### src/rtl/tinyalu_pkg.sv
// tinyalu_pkg
// Shared types for the tinyalu command front-end: ALU opcodes, the
// controller state encoding, the packed FIFO entry width and a helper
// that classifies opcodes the ALU understands.
package tinyalu_pkg;

    typedef enum logic [2:0] {
        no_op  = 3'b000,
        add_op = 3'b001,
        and_op = 3'b010,
        xor_op = 3'b011,
        mul_op = 3'b100
    } operation_t;

    typedef enum logic [1:0] {
        ST_IDLE  = 2'd0,
        ST_ISSUE = 2'd1,
        ST_RESP  = 2'd2
    } ctrl_state_t;

    // FIFO entry layout: {a[7:0], b[7:0], op[2:0]}
    localparam int CMD_W = 19;

    // True for every defined opcode (no_op included); codes 5-7 are illegal.
    function automatic logic is_legal_op(input logic [2:0] op);
        return (op <= 3'd4);
    endfunction

endpackage

### src/rtl/tinyalu_cmd_fifo.sv
// tinyalu_cmd_fifo
// Synchronous command FIFO with a fall-through head (rdata always shows the
// oldest entry while not empty).
// Ports:
//   clk, reset     clock, synchronous active-high reset (flushes contents)
//   push, wdata    write request and entry; ignored when full
//   pop            remove head entry; ignored when empty
//   rdata          head entry
//   full, empty    occupancy flags
//   count          number of stored entries
module tinyalu_cmd_fifo #(
    parameter int DEPTH = 4,
    parameter int W     = 19
) (
    input  logic                     clk,
    input  logic                     reset,
    input  logic                     push,
    input  logic [W-1:0]             wdata,
    input  logic                     pop,
    output logic [W-1:0]             rdata,
    output logic                     full,
    output logic                     empty,
    output logic [$clog2(DEPTH):0]   count
);

    localparam int AW = $clog2(DEPTH);

    logic [W-1:0]  mem [DEPTH];
    logic [AW-1:0] wr_ptr;
    logic [AW-1:0] rd_ptr;
    logic          do_push;
    logic          do_pop;

    assign full    = (count == (AW+1)'(DEPTH));
    assign empty   = (count == '0);
    assign do_push = push && !full;
    assign do_pop  = pop && !empty;
    assign rdata   = mem[rd_ptr];

    always_ff @(posedge clk) begin
        if (reset) begin
            wr_ptr <= '0;
            rd_ptr <= '0;
            count  <= '0;
        end else begin
            if (do_push) wr_ptr <= wr_ptr + 1'b1;
            if (do_pop)  rd_ptr <= rd_ptr + 1'b1;
            unique case ({do_push, do_pop})
                2'b10:   count <= count + 1'b1;
                2'b01:   count <= count - 1'b1;
                default: ;
            endcase
        end
    end

    always_ff @(posedge clk) begin
        if (do_push) mem[wr_ptr] <= wdata;
    end

endmodule

### src/rtl/tinyalu_cmd_ctrl.sv
// tinyalu_cmd_ctrl
// Command front-end for tinyalu: buffers commands, drives the ALU start/done
// handshake and returns results on a valid/ready response port. no_op and
// undefined opcodes are answered locally without starting the ALU.
// Optional macro TINYALU_CTRL_TIMEOUT_EN adds a watchdog that aborts an
// ISSUE lasting TIMEOUT_CYCLES cycles with result 0, err 1.
// Ports:
//   clk, reset                         clock, synchronous active-high reset
//   cmd_valid/cmd_ready, cmd_a/b/op    command input (cmd_ready = !full)
//   alu_a/b/op, alu_start              registered ALU command
//   alu_done, alu_result               ALU completion
//   rsp_valid/rsp_ready                response handshake
//   rsp_result, rsp_op, rsp_err        registered response payload
//   busy                               FIFO non-empty or FSM not idle
//
// state    | meaning
// ---------+---------------------------------------------------------
// ST_IDLE  | waiting for a FIFO entry; pops and classifies the head
// ST_ISSUE | alu_start high, operands held, waiting for alu_done
// ST_RESP  | rsp_valid high, payload held until rsp_ready
module tinyalu_cmd_ctrl
    import tinyalu_pkg::*;
#(
    parameter int FIFO_DEPTH     = 4,
    parameter int TIMEOUT_CYCLES = 16
) (
    input  logic        clk,
    input  logic        reset,
    input  logic        cmd_valid,
    output logic        cmd_ready,
    input  logic [7:0]  cmd_a,
    input  logic [7:0]  cmd_b,
    input  logic [2:0]  cmd_op,
    output logic [7:0]  alu_a,
    output logic [7:0]  alu_b,
    output logic [2:0]  alu_op,
    output logic        alu_start,
    input  logic        alu_done,
    input  logic [15:0] alu_result,
    output logic        rsp_valid,
    input  logic        rsp_ready,
    output logic [15:0] rsp_result,
    output logic [2:0]  rsp_op,
    output logic        rsp_err,
    output logic        busy
);

    if (FIFO_DEPTH < 2 || (FIFO_DEPTH & (FIFO_DEPTH - 1)) != 0 || TIMEOUT_CYCLES < 1) begin : g_param_check
        $error("tinyalu_cmd_ctrl: FIFO_DEPTH must be a power of two >= 2, TIMEOUT_CYCLES >= 1");
    end

    ctrl_state_t                 state_q, state_d;
    logic [CMD_W-1:0]            head;
    logic                        fifo_full;
    logic                        fifo_empty;
    logic [$clog2(FIFO_DEPTH):0] fifo_count;
    logic                        pop;
    logic [7:0]                  head_a, head_b;
    logic [2:0]                  head_op;

    logic [7:0]  alu_a_d, alu_b_d;
    logic [2:0]  alu_op_d;
    logic [15:0] rsp_result_d;
    logic [2:0]  rsp_op_d;
    logic        rsp_err_d;

    tinyalu_cmd_fifo #(
        .DEPTH (FIFO_DEPTH),
        .W     (CMD_W)
    ) u_fifo (
        .clk   (clk),
        .reset (reset),
        .push  (cmd_valid),
        .wdata ({cmd_a, cmd_b, cmd_op}),
        .pop   (pop),
        .rdata (head),
        .full  (fifo_full),
        .empty (fifo_empty),
        .count (fifo_count)
    );

    assign {head_a, head_b, head_op} = head;
    assign cmd_ready = !fifo_full;
    assign busy      = (fifo_count != '0) || (state_q != ST_IDLE);

`ifdef TINYALU_CTRL_TIMEOUT_EN
    localparam int WD_W = $clog2(TIMEOUT_CYCLES + 1);
    logic [WD_W-1:0] wd_cnt;
    logic            wd_expired;

    // wd_cnt counts completed ISSUE cycles, so it reads TIMEOUT_CYCLES-1
    // during the last permitted ISSUE cycle.
    assign wd_expired = (wd_cnt == WD_W'(TIMEOUT_CYCLES - 1));

    always_ff @(posedge clk) begin
        if (reset || state_q != ST_ISSUE) wd_cnt <= '0;
        else                              wd_cnt <= wd_cnt + 1'b1;
    end
`endif

    always_comb begin
        state_d      = state_q;
        pop          = 1'b0;
        alu_a_d      = alu_a;
        alu_b_d      = alu_b;
        alu_op_d     = alu_op;
        rsp_result_d = rsp_result;
        rsp_op_d     = rsp_op;
        rsp_err_d    = rsp_err;
        unique case (state_q)
            ST_IDLE: begin
                if (!fifo_empty) begin
                    pop      = 1'b1;
                    rsp_op_d = head_op;
                    if (head_op == no_op || !is_legal_op(head_op)) begin
                        state_d      = ST_RESP;
                        rsp_result_d = 16'h0000;
                        rsp_err_d    = (head_op != no_op);
                    end else begin
                        state_d  = ST_ISSUE;
                        alu_a_d  = head_a;
                        alu_b_d  = head_b;
                        alu_op_d = head_op;
                    end
                end
            end
            ST_ISSUE: begin
                if (alu_done) begin
                    state_d      = ST_RESP;
                    rsp_result_d = alu_result;
                    rsp_err_d    = 1'b0;
                end
`ifdef TINYALU_CTRL_TIMEOUT_EN
                else if (wd_expired) begin
                    state_d      = ST_RESP;
                    rsp_result_d = 16'h0000;
                    rsp_err_d    = 1'b1;
                end
`endif
            end
            ST_RESP: begin
                if (rsp_ready) state_d = ST_IDLE;
            end
            default: state_d = ST_IDLE;
        endcase
    end

    // alu_start and rsp_valid are registered copies of the next state so
    // both outputs come straight from flops.
    always_ff @(posedge clk) begin
        if (reset) begin
            state_q    <= ST_IDLE;
            alu_a      <= '0;
            alu_b      <= '0;
            alu_op     <= '0;
            alu_start  <= 1'b0;
            rsp_valid  <= 1'b0;
            rsp_result <= '0;
            rsp_op     <= '0;
            rsp_err    <= 1'b0;
        end else begin
            state_q    <= state_d;
            alu_a      <= alu_a_d;
            alu_b      <= alu_b_d;
            alu_op     <= alu_op_d;
            alu_start  <= (state_d == ST_ISSUE);
            rsp_valid  <= (state_d == ST_RESP);
            rsp_result <= rsp_result_d;
            rsp_op     <= rsp_op_d;
            rsp_err    <= rsp_err_d;
        end
    end

endmodule

### config.mk
export PLATFORM = ihp-sg13g2
export DESIGN_NAME = tinyalu_cmd_ctrl
export DESIGN_NICKNAME = d
export VERILOG_FILES = /design/src/rtl/tinyalu_pkg.sv /design/src/rtl/tinyalu_cmd_fifo.sv /design/src/rtl/tinyalu_cmd_ctrl.sv
export SDC_FILE = /design/constraint.sdc
export NUM_CORES = 1
export LEC_CHECK = 0
export ABC_CLOCK_PERIOD_IN_PS = 4100
export BUFFER_PORTS_ARGS = -buffer_cell sg13g2_buf_4
export CORE_AREA = 20 20 207 117
export CTS_BUF_LIST = sg13g2_buf_16
export DETAILED_ROUTE_END_ITERATION = 10
export DIE_AREA = 0 0 227 137
export HOLD_SLACK_MARGIN = 0.1
export PLACE_DENSITY = 0.95
export SYNTH_ARGS = -nofsm -noshare
export SYNTH_HDL_FRONTEND = slang
export SYNTH_SLANG_ARGS = --single-unit
### constraint.sdc
create_clock -name clk -period 4.1 [get_ports clk]
set_input_delay 0.615 -clock clk [delete_from_list [all_inputs] [get_ports clk]]
set_output_delay 0.615 -clock clk [all_outputs]
set_load 0.05 [all_outputs]
* Yosys cells after proc, flatten, opt, wreduce, memory -nomap -nowiden
Memories as Yosys holds them, arrays and structs flattened. A register that Yosys moved wholly into a read port is not among the register bits.
Cells that the tools add are included.
** Word-level totals
- RAM bits :: 76
- Word-level logic and storage cells :: 68
- Bits in registers :: 50
- Input bits :: 40
- Output and inout port bits :: 43
- Memories kept :: 1
** Memories
- u_fifo.mem :: words 4, bits a word 19, read ports 1, clocked after Yosys merged registers in 1, write ports 1, RTL line tinyalu_cmd_fifo.sv:28 : logic [W-1:0] mem [DEPTH];
** Cells by class
- Multiplexer cells :: 20
- Bitwise logic cells :: 2
- Reductions and logical operators :: 18
- Equal/unequal tests :: 10
- $add $sub $neg :: 4
- Magnitude comparators :: 1
** Operators with widths (number)
- $mux W16 :: 3
- $pmux W16 S2 :: 1
- $mux W2 :: 6
- $mux W1 :: 7
- $eq A2 B1 Y1 const B :: 3
- $eq A2 B2 Y1 const B :: 3
- $logic_not A3 Y1 :: 2
- $ne A2 B2 Y1 const B :: 3
- $pmux W2 S3 :: 1
- $pmux W3 S2 :: 1
- $reduce_bool A2 Y1 :: 3
- $reduce_bool A3 Y1 :: 2
- $add A2 B1 Y2 const B :: 2
- $reduce_and A4 Y1 :: 1
- $add A3 B1 Y3 const B :: 1
- $eq A3 B3 Y1 const B :: 1
- $le A3 B3 Y1 const B :: 1
- $logic_not A1 Y1 :: 3
- $reduce_and A3 Y1 :: 1
- $sub A3 B1 Y3 const B :: 1
- $logic_and A1 B1 Y1 :: 2
- $logic_not A2 Y1 :: 1
- $logic_or A1 B1 Y1 :: 2
- $not A1 Y1 :: 2
- 2 further kinds :: 2

* Logic depth before layout (Yosys ltp)
Gate-level depths: netlist (run 1).
- Depth after elaboration :: 7
- Depth in mapped cells :: 9
- Depth with buffers taken out :: 5

* Modules after synthesis
Synthesis (run 1) repeated with hierarchy kept, for this count alone.
** Unflattened totals
- Cell total of the unflattened synthesis :: 440
- Area total of the unflattened synthesis :: 10617.9 sq um
** Modules (own cells, without submodules)
- tinyalu_cmd_fifo :: area each 7041.7 sq um, instances 1, cells an instance 238, seq. area each 4164.0 sq um
- tinyalu_cmd_ctrl :: area each 3576.2 sq um, instances 1, cells an instance 202, seq. area each 2008.5 sq um

* Worst setup path after synthesis (run 1)
OpenSTA, ideal clock, no wires.
- Path kind :: in2reg
- Start point :: input port cmd_valid
- End point :: memory u_fifo.mem[0][10]
- Arrival time :: 1.331 ns
- Setup time :: 0.122 ns
- Path buffers :: 2
- Required time :: 3.978 ns
- Stages :: 7
- Path slack :: 2.647 ns
- Cell sequence :: inv_1 -> a21oi_2 -> nand2b_1 -> nor2_1 -> buf_4 -> buf_4 -> mux2_1
** Between the ends
- Longest elaborated chain between the ends :: 3
** RTL lines
- start, declared :: RTL line tinyalu_cmd_ctrl.sv:29 : input logic cmd_valid,
- $logic_and A1 B1 Y1 :: RTL line tinyalu_cmd_fifo.sv:36 : assign do_push = push && !full;
- $mux W1 :: RTL line tinyalu_cmd_fifo.sv:57 : if (do_push) mem[wr_ptr] <= wdata;
- $mux W1 (not written as such) :: RTL line tinyalu_cmd_fifo.sv:57
- end, declared :: RTL line tinyalu_cmd_fifo.sv:28
No other way between the ends.

==> impl_metrics.ini, run 1 <==
[final_layout]
syn_to_final_growth_pct = 38.0
fin_area_um2 = 14500
fillCellCount = 402
drive_gt1_share_pct = 21.5
diodes = 0
fin_nets = 734

[yosys]
syn_inst = 441
ys_top_cells_by_area = sg13g2_dfrbpq_1 59%, sg13g2_mux2_1 13%, sg13g2_mux4_1 6.9%, sg13g2_a21oi_1 3.6%, sg13g2_nand2_1 2.6%
synth_seq_area_share_pct = 58.6
syn-cell-area_um2 = 10500
dominantRegCellSynth = sg13g2_dfrbpq_1
area_leader_netlist = sg13g2_dfrbpq_1
synth-seq-cells = 126
post_synth_num_cell_types = 35
yosys.area.top_type_share_pct = 58.6
yosysWarnings = 1
ys_top_cells_by_count = 126 x sg13g2_dfrbpq_1, 77 x sg13g2_mux2_1, 42 x sg13g2_a21oi_1
syn_area_per_cell_um2 = 23.9
post-synth-top-count-cell = sg13g2_dfrbpq_1

[placement]
io_buffer_count = 82
detailedPlacementHpwl_um = 14200
place.gp.congestion = 0.534
dpl-instance-area_um2 = 12300

[floorplanning]
placement_rows = 24
coreArea_um2 = 16900
start_util_pct = 62.2
number_of_primary_i_o_pins = 83
die_area_um2 = 31100
fp.dieW_um = 227
die_height_um = 137
num_tap_cells = 0

[worst_setup_path]
setup.worst_path.end_class = flip-flop
r2r_slack_ns = 1.91
startpoint_type_of_the_worst_setup_path = flip-flop
cp_required_ns = 4.23
timing.setup.critical_path_class = flip-flop to flip-flop
crit_path_max_fanout = 8
timing.reg2reg.worst_path_depth = 8
max_stage_delay_ns = 0.38
cp.arrival_ns = 2.32
critical-path-top-cell-by-count = sg13g2_buf_1
crit_path_top_delay_cell = sg13g2_mux4_1
cp_cell_sequence = mux4_1 -> nor2_2 -> mux2_2 -> buf_1 -> buf_1 -> buf_1 -> nand2b_1 -> a21oi_1
endpoint_of_the_most_critical_register_to_register_path = alu_a[6]

[sta]
worst-slew-pin-transition_ns = 0.406
fmaxAchievable_mhz = 458
skew_ns = 0.00744
finalSetupViolations = 0
slew_headroom_pct = 83.8
final_hold_viol_count = 0
fanout_violations = 1
min_period_ns = 2.19
final.period_utilization_pct = 53.3
slew_violations = 0
setup_repair_after_global_routing_missed_its_margin = false
final.setup.tns_ns = 0

[power_and_ir_drop]
vdd_ir_drop_max_uv = 9530
power_per_cell_area_nw_per_um2 = 392
leakagePower_nw = 324

[clock_tree]
clk_pin_slew_worst_paths_ns = 0.02
clk-insertion-delay-late_ns = 0.29
cts.repair.resized = 0
cts_setup_buffers = 0
hold_buf_cts = 0
maximum_count_of_clock_buffers_along_a_single_path = 3
clk_root_buffer_cell = sg13g2_buf_16
cts.sink_count = 126
htree_num_levels = 5
cts-buffers-inserted = 49
cts_tree = done

[hold_path]
hold_depth = 2
holdPathEnd = rsp_result[14]
timing.hold.worst.start = rsp_result[14]
worstHoldPathType = flip-flop to flip-flop

[route]
final_antenna_net_count = 0
route.metal3.wl_um = 9920
detail_route.drc_violations = 0
viasPerCell = 6.64
drt-pass1-iter-count = 4
routed_wl_um = 25800
metal4RoutedLength_um = 2300
avgRoutedWirePerCell_um = 37.2
drt_iter0_markers = 431
wl_metal2_um = 13600
top_signal_layer_used = Metal4
num_vias = 4609

[global_routing]
grt_remaining_overflow = 0
global_route.usage.total_pct = 11.0
grt_max_degree = 17
grt_antenna_before_repair = 0
number_of_global_route_vias_before_repair = 4659
grt_pass1_wl_um = 38200

[outcome]
status = complete, but fails checks
violated_checks = fanout limit

[job]
timing.max_cap.violations = 0
## layout make-up
type,instances,area [µm²],area share [%]
Timing Repair Buffer,112,1410,9.69
Clock inverter,2,10.9,0.0749
Clock buffer,49,2220,15.3
Sequential cell,126,6170,42.5
Multi-Input combinational cell,275,3780,26.0
Tie cell,126,914,6.29
Inverter,4,21.8,0.150
## logic make-up after synthesis
kind of cell | share of synthesized area (%)
buffers and inverters | 5.39
other | 0.0689
AOI/OAI and AO/OA | 6.06
and+or+nand+nor | 8.51
muxes | 20.5
DFF | 58.6
xor gates and xnor gates | 0.827
## registers in the layout, summed over array words and instances, names as in the netlist, 2 cells and up, named ones only
| signal | count |
|---|---|
| rsp_op | 3 |
| alu_a | 8 |
| u_fifo.rd_ptr | 2 |
| u_fifo.mem | 76 |
| u_fifo.count | 3 |
| alu_b | 8 |
| alu_op | 3 |
| rsp_result | 16 |
| u_fifo.wr_ptr | 2 |
## through the flow
step / utilization, % / setup WS (ns) / total power, mW / hold slack [ns] / instances
2_1_floorplan: - / 2.65 / 3.08 / 0.299 / 566
3_3_place_gp: 72.6 / 2.01 / 3.23 / 0.293 / 643
3_5_place_dp: 72.6 / 1.95 / 3.26 / 0.301 / 643
4_1_cts: 85.8 / 1.94 / 5.67 / 0.314 / 694
5_1_grt: 85.8 / 1.83 / 5.83 / 0.328 / 694
6_report: 85.8 / 1.91 / 5.70 / 0.315 / 694
## where the power goes
part | switching, mW | internal, mW
Combinational | 0.645 | 0.493
Clock | 0.597 | 1.73
Sequential | 0.160 | 2.07
Total | 1.40 | 4.29
## worst max path at each step
| stage | slack [ns] | cells after the start | start | to |
|---|---|---|---|---|
| 5_1_grt | 1.83 | 8 | flip-flop | alu_a[6] |
| 3_3_place_gp | 2.01 | 8 | cmd_valid | u_fifo.mem[0][17] |
| 2_1_floorplan | 2.65 | 7 | cmd_valid | u_fifo.mem[0][10] |
| 4_1_cts | 1.94 | 8 | flip-flop | alu_a[6] |
| 6_report | 1.91 | 8 | flip-flop | alu_a[6] |
| 3_5_place_dp | 1.95 | 8 | cmd_valid | u_fifo.mem[0][9] |
## placed cells by master, fill, tap and decap left out
cell type	synthesis	layout
sg13g2_a21oi_1	42	42
sg13g2_a21oi_2	2	2
sg13g2_a221oi_1	2	2
sg13g2_and2_2	1	1
sg13g2_and3_1	1	1
sg13g2_and3_2	1	1
sg13g2_buf_1	8	30
sg13g2_buf_16	2	49
sg13g2_buf_4	7	82
sg13g2_dfrbpq_1	126	126
sg13g2_inv_1	4	6
sg13g2_mux2_1	77	77
sg13g2_mux2_2	2	2
sg13g2_mux4_1	19	19
sg13g2_nand2_1	38	38
sg13g2_nand2_2	8	8
sg13g2_nand2b_1	20	20
sg13g2_nand2b_2	1	1
sg13g2_nand3_1	4	4
sg13g2_nand3b_1	2	2
sg13g2_nor2_1	16	16
sg13g2_nor2_2	1	1
sg13g2_nor2b_1	1	1
sg13g2_nor3_1	3	3
sg13g2_nor3_2	2	2
sg13g2_o21ai_1	22	22
sg13g2_or2_1	2	2
sg13g2_or3_1	2	2
sg13g2_tiehi	1	126
sg13g2_xnor2_1	4	4
sg13g2_xor2_1	2	2
## routing by layer
metal	track usage, %	vias up
Metal1	-	2062
Metal2	29.6	2236
Metal3	15.2	311
Metal4	0.854	0
Metal5	0	-
## critical path: cells and delay by family, from the launching register on
family / cells / cell delay [ns]
muxes: 2 / 0.63
buffers and inverters: 3 / 0.61
DFF: 1 / 0.35
and+or+nand+nor: 2 / 0.31
AOI/OAI and AO/OA: 1 / 0.13
No activity file was read; power rests on OpenSTA's default activity.
==> inputs of run 2 (changes only) <==
Settings changed: ABC_CLOCK_PERIOD_IN_PS 4100 to 2300, CORE_AREA 20 20 207 117 to 20 20 214 121, DIE_AREA 0 0 227 137 to 0 0 234 141, PLACE_DENSITY 0.95 to 0.91.
Clock period 4.1 ns to 2.3 ns, I/O delays scaled along.
==> impl_metrics.ini, run 2 (synthesis results as in run 1) <==
[route]
avgRoutedWirePerCell_um = 32.3
detail_route.drc_violations = 0
viasPerCell = 6.08
drt-pass1-iter-count = 4
routed_wl_um = 22500
final_antenna_net_count = 0
drt_iter0_markers = 295
num_vias = 4253

[sta]
fanout_violations = 1
skew_ns = 0.00894
final_hold_viol_count = 0
min_period_ns = 1.86
slew_headroom_pct = 74.7
slew_violations = 0
final.setup.tns_ns = 0
worst-slew-pin-transition_ns = 0.634
finalSetupViolations = 0
fmaxAchievable_mhz = 539
setup_repair_after_global_routing_missed_its_margin = false
final.period_utilization_pct = 80.7
timing.final.ws_setup_ns = 0.445
holdWs_ns = 0.213

[power_and_ir_drop]
share_clk_of_total_power_pct = 40.9
power_per_cell_area_nw_per_um2 = 689
power.share.combinational_pct = 19.9
leakagePower_nw = 436
power_report.internal_total_mw = 7.66
vdd_ir_drop_max_uv = 5060
p_switching_mw = 2.39
p_sw_share_pct = 23.8
pwr-share-seq_pct = 39.3

[clock_tree]
cts_tree = done
cts.sink_count = 126
cts_setup_buffers = 0
clk_root_buffer_cell = sg13g2_buf_16
cts.repair.resized = 0
maximum_count_of_clock_buffers_along_a_single_path = 3
clk-insertion-delay-late_ns = 0.29
hold_buf_cts = 0
cts-buffers-inserted = 49
htree_num_levels = 5
clk_pin_slew_worst_paths_ns = 0.02

[global_routing]
grt_remaining_overflow = 0
grt_max_degree = 17
number_of_global_route_vias_before_repair = 4514
global_route.usage.total_pct = 9.21
grt_antenna_before_repair = 0
grt_pass1_wl_um = 33900

[floorplanning]
die_area_um2 = 33000
number_of_primary_i_o_pins = 83
die_height_um = 141
coreArea_um2 = 19000
placement_rows = 26
num_tap_cells = 0
fp.dieW_um = 234
start_util_pct = 55.4

[worst_setup_path]
critical-path-top-cell-by-count = sg13g2_buf_1
startpoint_type_of_the_worst_setup_path = flip-flop
worst-path-buf-inv = 2
endpoint_of_the_most_critical_register_to_register_path = alu_a[5]
crit_path_top_delay_cell = sg13g2_mux4_1
crit_path_max_fanout = 8
timing.setup.critical_path_class = flip-flop to flip-flop
worst_path_dominant_cell_family = multiplexers
max_stage_delay_ns = 0.39
r2r_slack_ns = 0.44
timing.reg2reg.worst_path_depth = 7
cp_required_ns = 2.44
setup.worst_path.end_class = flip-flop
cp_cell_sequence = mux4_1 -> nor3_2 -> mux2_2 -> buf_1 -> buf_1 -> nand2_1 -> a21oi_1
cp.arrival_ns = 1.99

[job]
timing.max_cap.violations = 0

[final_layout]
fillCellCount = 649
syn_to_final_growth_pct = 38.4
largest_reg_flops = 76
largestRegisters = u_fifo.mem x76, rsp_result x16
drive_gt1_share_pct = 21.6
largest_register = u_fifo.mem
diodes = 0
layout_common_cells = 126 x sg13g2_dfrbpq_1, 126 x sg13g2_tiehi, 82 x sg13g2_buf_4
fin_nets = 739
instances_no_fill = 699

[outcome]
violated_checks = fanout limit
status = complete, but fails checks

[placement]
place.detailed.instances = 648
io_buffer_count = 82
detailedPlacementHpwl_um = 14600
post-place-ws_ns = 0.561
place.gp.congestion = 0.475

[hold_path]
hold_depth = 2
timing.hold.worst.start = reset
holdPathEnd = rsp_result[8]
worstHoldPathType = input pin to flip-flop
run 2: how the worst max path moves through the flow:
| stage | end | slack (ns) | cells past startpoint |
|---|---|---|---|
| after detailed placement | alu_b[3] | 0.56 | 7 |
| final | alu_a[5] | 0.44 | 7 |
| after global routing | alu_a[5] | 0.34 | 7 |
| after global placement | alu_b[7] | 0.69 | 7 |
| after floorplan | alu_a[1] | 0.96 | 8 |
| after CTS | alu_a[5] | 0.48 | 7 |
run 2: layout make-up:
| type | count | area, µm² | area share, % |
|---|---|---|---|
| clock buffers | 49 | 2220 | 15.3 |
| multi-input cells | 275 | 3780 | 26.0 |
| tie cells | 126 | 914 | 6.27 |
| clock inverters | 2 | 10.9 | 0.0747 |
| flip-flops and latches | 126 | 6170 | 42.4 |
| repair buffers | 117 | 1450 | 9.94 |
| inverters | 4 | 21.8 | 0.149 |
run 2: through the flow:
step,util [%],power (mW),cell area [µm²]
global route,76.7,10.3,14600
detailed placement,64.9,5.85,12300
floorplan,-,5.49,11400
finish,76.7,10.0,14600
global placement,64.9,5.77,12300
CTS,76.7,10.0,14600
run 2: power by group through the flow:
stage | clock network [mW] | registers [mW] | logic [mW]
final | 4.11 | 3.95 | 2.00
after global routing | 4.21 | 3.99 | 2.11
after CTS | 4.11 | 3.95 | 1.98
after detailed placement | 0 | 3.95 | 1.90
after global placement | 0 | 3.93 | 1.84
after floorplan | 0 | 4.12 | 1.37
run 2: per-layer routing:
layer / vias to the layer above / part of all wire, % / wire length, µm / GRT usage, %
Metal2: 2033 / 56 / 12600 / 24.9
Metal3: 145 / 39 / 8870 / 13.1
Metal1: 2073 / - / - / -
Metal4: 2 / 4.5 / 1020 / 0.313
Metal5: - / 0.093 / 21 / 0
==> inputs of run 3 (changes only) <==
Settings changed: ABC_AREA set to 1, ABC_CLOCK_PERIOD_IN_PS 2300 to 1860, CORE_AREA 20 20 214 121 to 20 20 217 122, DIE_AREA 0 0 234 141 to 0 0 237 142, PLACE_DENSITY 0.91 to 0.92.
Clock period 2.3 ns to 1.86 ns, I/O delays scaled along.
==> impl_metrics.ini, run 3 <==
[outcome]
status = complete, but fails checks
violated_checks = fanout limit

[yosys]
ys_top_cells_by_area = sg13g2_dfrbpq_1 57%, sg13g2_nand2_1 9.1%, sg13g2_o21ai_1 8.3%, sg13g2_a21oi_1 3.5%, sg13g2_inv_1 2.7%
yosys.area.top_type_share_pct = 56.7
synth_seq_area_share_pct = 56.7
yosysWarnings = 1
area_leader_netlist = sg13g2_dfrbpq_1
syn_area_per_cell_um2 = 16.4
dominantRegCellSynth = sg13g2_dfrbpq_1
syn-cell-area_um2 = 10900
synth-seq-cells = 126
post_synth_num_cell_types = 27
syn_inst = 664
post-synth-top-count-cell = sg13g2_nand2_1
ys_top_cells_by_count = 137 x sg13g2_nand2_1, 126 x sg13g2_dfrbpq_1, 100 x sg13g2_o21ai_1

[route]
viasPerCell = 6.20
wl_metal2_um = 13800
drt-pass1-iter-count = 5
drt_iter0_markers = 520
route.metal3.wl_um = 11100
metal4RoutedLength_um = 2150
final_antenna_net_count = 0
detail_route.drc_violations = 0
num_vias = 5806
routed_wl_um = 27100
avgRoutedWirePerCell_um = 28.9

[final_layout]
diodes = 0
largest_register = u_fifo.mem
largestRegisters = u_fifo.mem x76, rsp_result x16
post-route-util_pct = 78.4
syn_to_final_growth_pct = 39.3
layout_common_cells = 137 x sg13g2_nand2_1, 126 x sg13g2_dfrbpq_1, 126 x sg13g2_tiehi
drive_gt1_share_pct = 18.8
fin_nets = 977
layout_commonest_cell = sg13g2_nand2_1
largest_reg_flops = 76

[clock_tree]
clk_pin_slew_worst_paths_ns = 0.02
clk_root_buffer_cell = sg13g2_buf_16
clk-insertion-delay-late_ns = 0.29
maximum_count_of_clock_buffers_along_a_single_path = 3
cts_tree = done
cts_setup_buffers = 0
hold_buf_cts = 0
htree_num_levels = 5
cts.sink_count = 126
cts-buffers-inserted = 49
cts.repair.resized = 0

[floorplanning]
coreArea_um2 = 19300
start_util_pct = 56.3
fp.dieW_um = 237
placement_rows = 26
die_area_um2 = 33700
die_height_um = 142
number_of_primary_i_o_pins = 83
num_tap_cells = 0

[sta]
final_hold_viol_count = 0
skew_ns = 0.0100
slew_headroom_pct = 84.8
setup_repair_after_global_routing_missed_its_margin = false
final.period_utilization_pct = 88.4
final.setup.tns_ns = 0
fanout_violations = 1
timing.final.ws_setup_ns = 0.215
min_period_ns = 1.64
fmaxAchievable_mhz = 608
finalSetupViolations = 0
slew_violations = 0
worst-slew-pin-transition_ns = 0.381

[global_routing]
global_route.usage.total_pct = 10.7
grt_remaining_overflow = 0
grt_pass1_wl_um = 41100
number_of_global_route_vias_before_repair = 5816
grt_antenna_before_repair = 0
grt_max_degree = 17

[placement]
detailedPlacementHpwl_um = 15800
post-place-ws_ns = 0.342
io_buffer_count = 82
place.gp.congestion = 0.469

[worst_setup_path]
timing.setup.critical_path_class = flip-flop to flip-flop
cp_required_ns = 2.00
cp.arrival_ns = 1.78
timing.reg2reg.worst_path_depth = 10
cp-endpoint = alu_b[3]
endpoint_of_the_most_critical_register_to_register_path = alu_b[3]
setup.worst_path.end_class = flip-flop
startpoint_type_of_the_worst_setup_path = flip-flop
r2r_slack_ns = 0.22
crit_path_max_fanout = 8

[job]
timing.max_cap.violations = 0

[hold_path]
timing.hold.worst.start = cmd_b[3]
worstHoldPathType = input pin to flip-flop

[power_and_ir_drop]
power_per_cell_area_nw_per_um2 = 940
vdd_ir_drop_max_uv = 17000
leakagePower_nw = 431
run 3: changes by cell type in the layout (fill, tap and decap cells not counted), moves of 19 or more:
cell,before,now
sg13g2_inv_1,6,57
sg13g2_mux2_1,77,16
sg13g2_mux4_1,19,0
sg13g2_nand2_1,38,137
sg13g2_nand2b_1,20,1
sg13g2_nand3_1,4,29
sg13g2_nor2_2,1,23
sg13g2_nor2b_1,1,24
sg13g2_o21ai_1,22,100
run 3: where the power goes:
group	total, mW	switching, mW	internal (mW)
Sequential	5.31	0.408	4.90
Combinational	3.87	2.48	1.39
Clock	5.09	1.28	3.81
Total	14.3	4.17	10.1
run 3: metrics by stage:
stage | area (µm²) | hold slack (ns) | total power, mW | std cells
after detailed placement | 12900 | 0.282 | 8.90 | 886
final | 15200 | 0.233 | 14.3 | 937
after floorplan | 11800 | 0.267 | 8.04 | 789
after global placement | 12900 | 0.276 | 8.72 | 886
after global routing | 15200 | 0.218 | 14.7 | 937
after CTS | 15200 | 0.205 | 14.2 | 937
run 3: worst min-delay path by stage:
stage | endpoint | slack [ns] | cells after the start
2_1_floorplan | flip-flop | 0.27 | 2
3_3_place_gp | u_fifo.mem[3][14] | 0.28 | 2
3_5_place_dp | u_fifo.mem[3][4] | 0.28 | 2
4_1_cts | u_fifo.mem[0][5] | 0.21 | 3
5_1_grt | u_fifo.mem[3][5] | 0.22 | 3
6_report | u_fifo.mem[0][6] | 0.23 | 3
run 3: logic make-up after synthesis:
kind of cell	after synthesis	share of synthesized area (%)
AOI/OAI and AO/OA	147	12.4
other	1	0.0666
DFF	126	56.7
and+or+nand+nor	272	20.5
muxes	16	2.66
xor gates and xnor gates	1	0.133
buffers and inverters	101	7.63
run 3: layer usage:
metal | global-route usage (%) | part of all wire [%] | vias up
Metal5 | 0 | 0.33 | -
Metal4 | 1.09 | 7.9 | 10
Metal3 | 15.7 | 41 | 337
Metal2 | 27.3 | 51 | 2779
Metal1 | - | - | 2680
run 3: layout make-up:
type / instances / area (µm²)
Sequential cell: 126 / 6170
Fill cell: 603 / 4170
Multi-Input combinational cell: 436 / 3880
Clock buffer: 49 / 2220
Timing Repair Buffer: 138 / 1610
Tie cell: 126 / 914
Inverter: 60 / 354
Clock inverter: 2 / 10.9
run 3: critical path, stage by stage (launching register included):
cell             delay, ns
sg13g2_dfrbpq_1       0.29
sg13g2_buf_2          0.19
sg13g2_nand2_1        0.08
sg13g2_nand3_1        0.06
sg13g2_nand2_2        0.09
sg13g2_xnor2_1        0.14
sg13g2_nand2_2        0.18
sg13g2_inv_4          0.05
sg13g2_buf_1          0.20
sg13g2_nor2_1         0.09
sg13g2_nor3_1         0.12
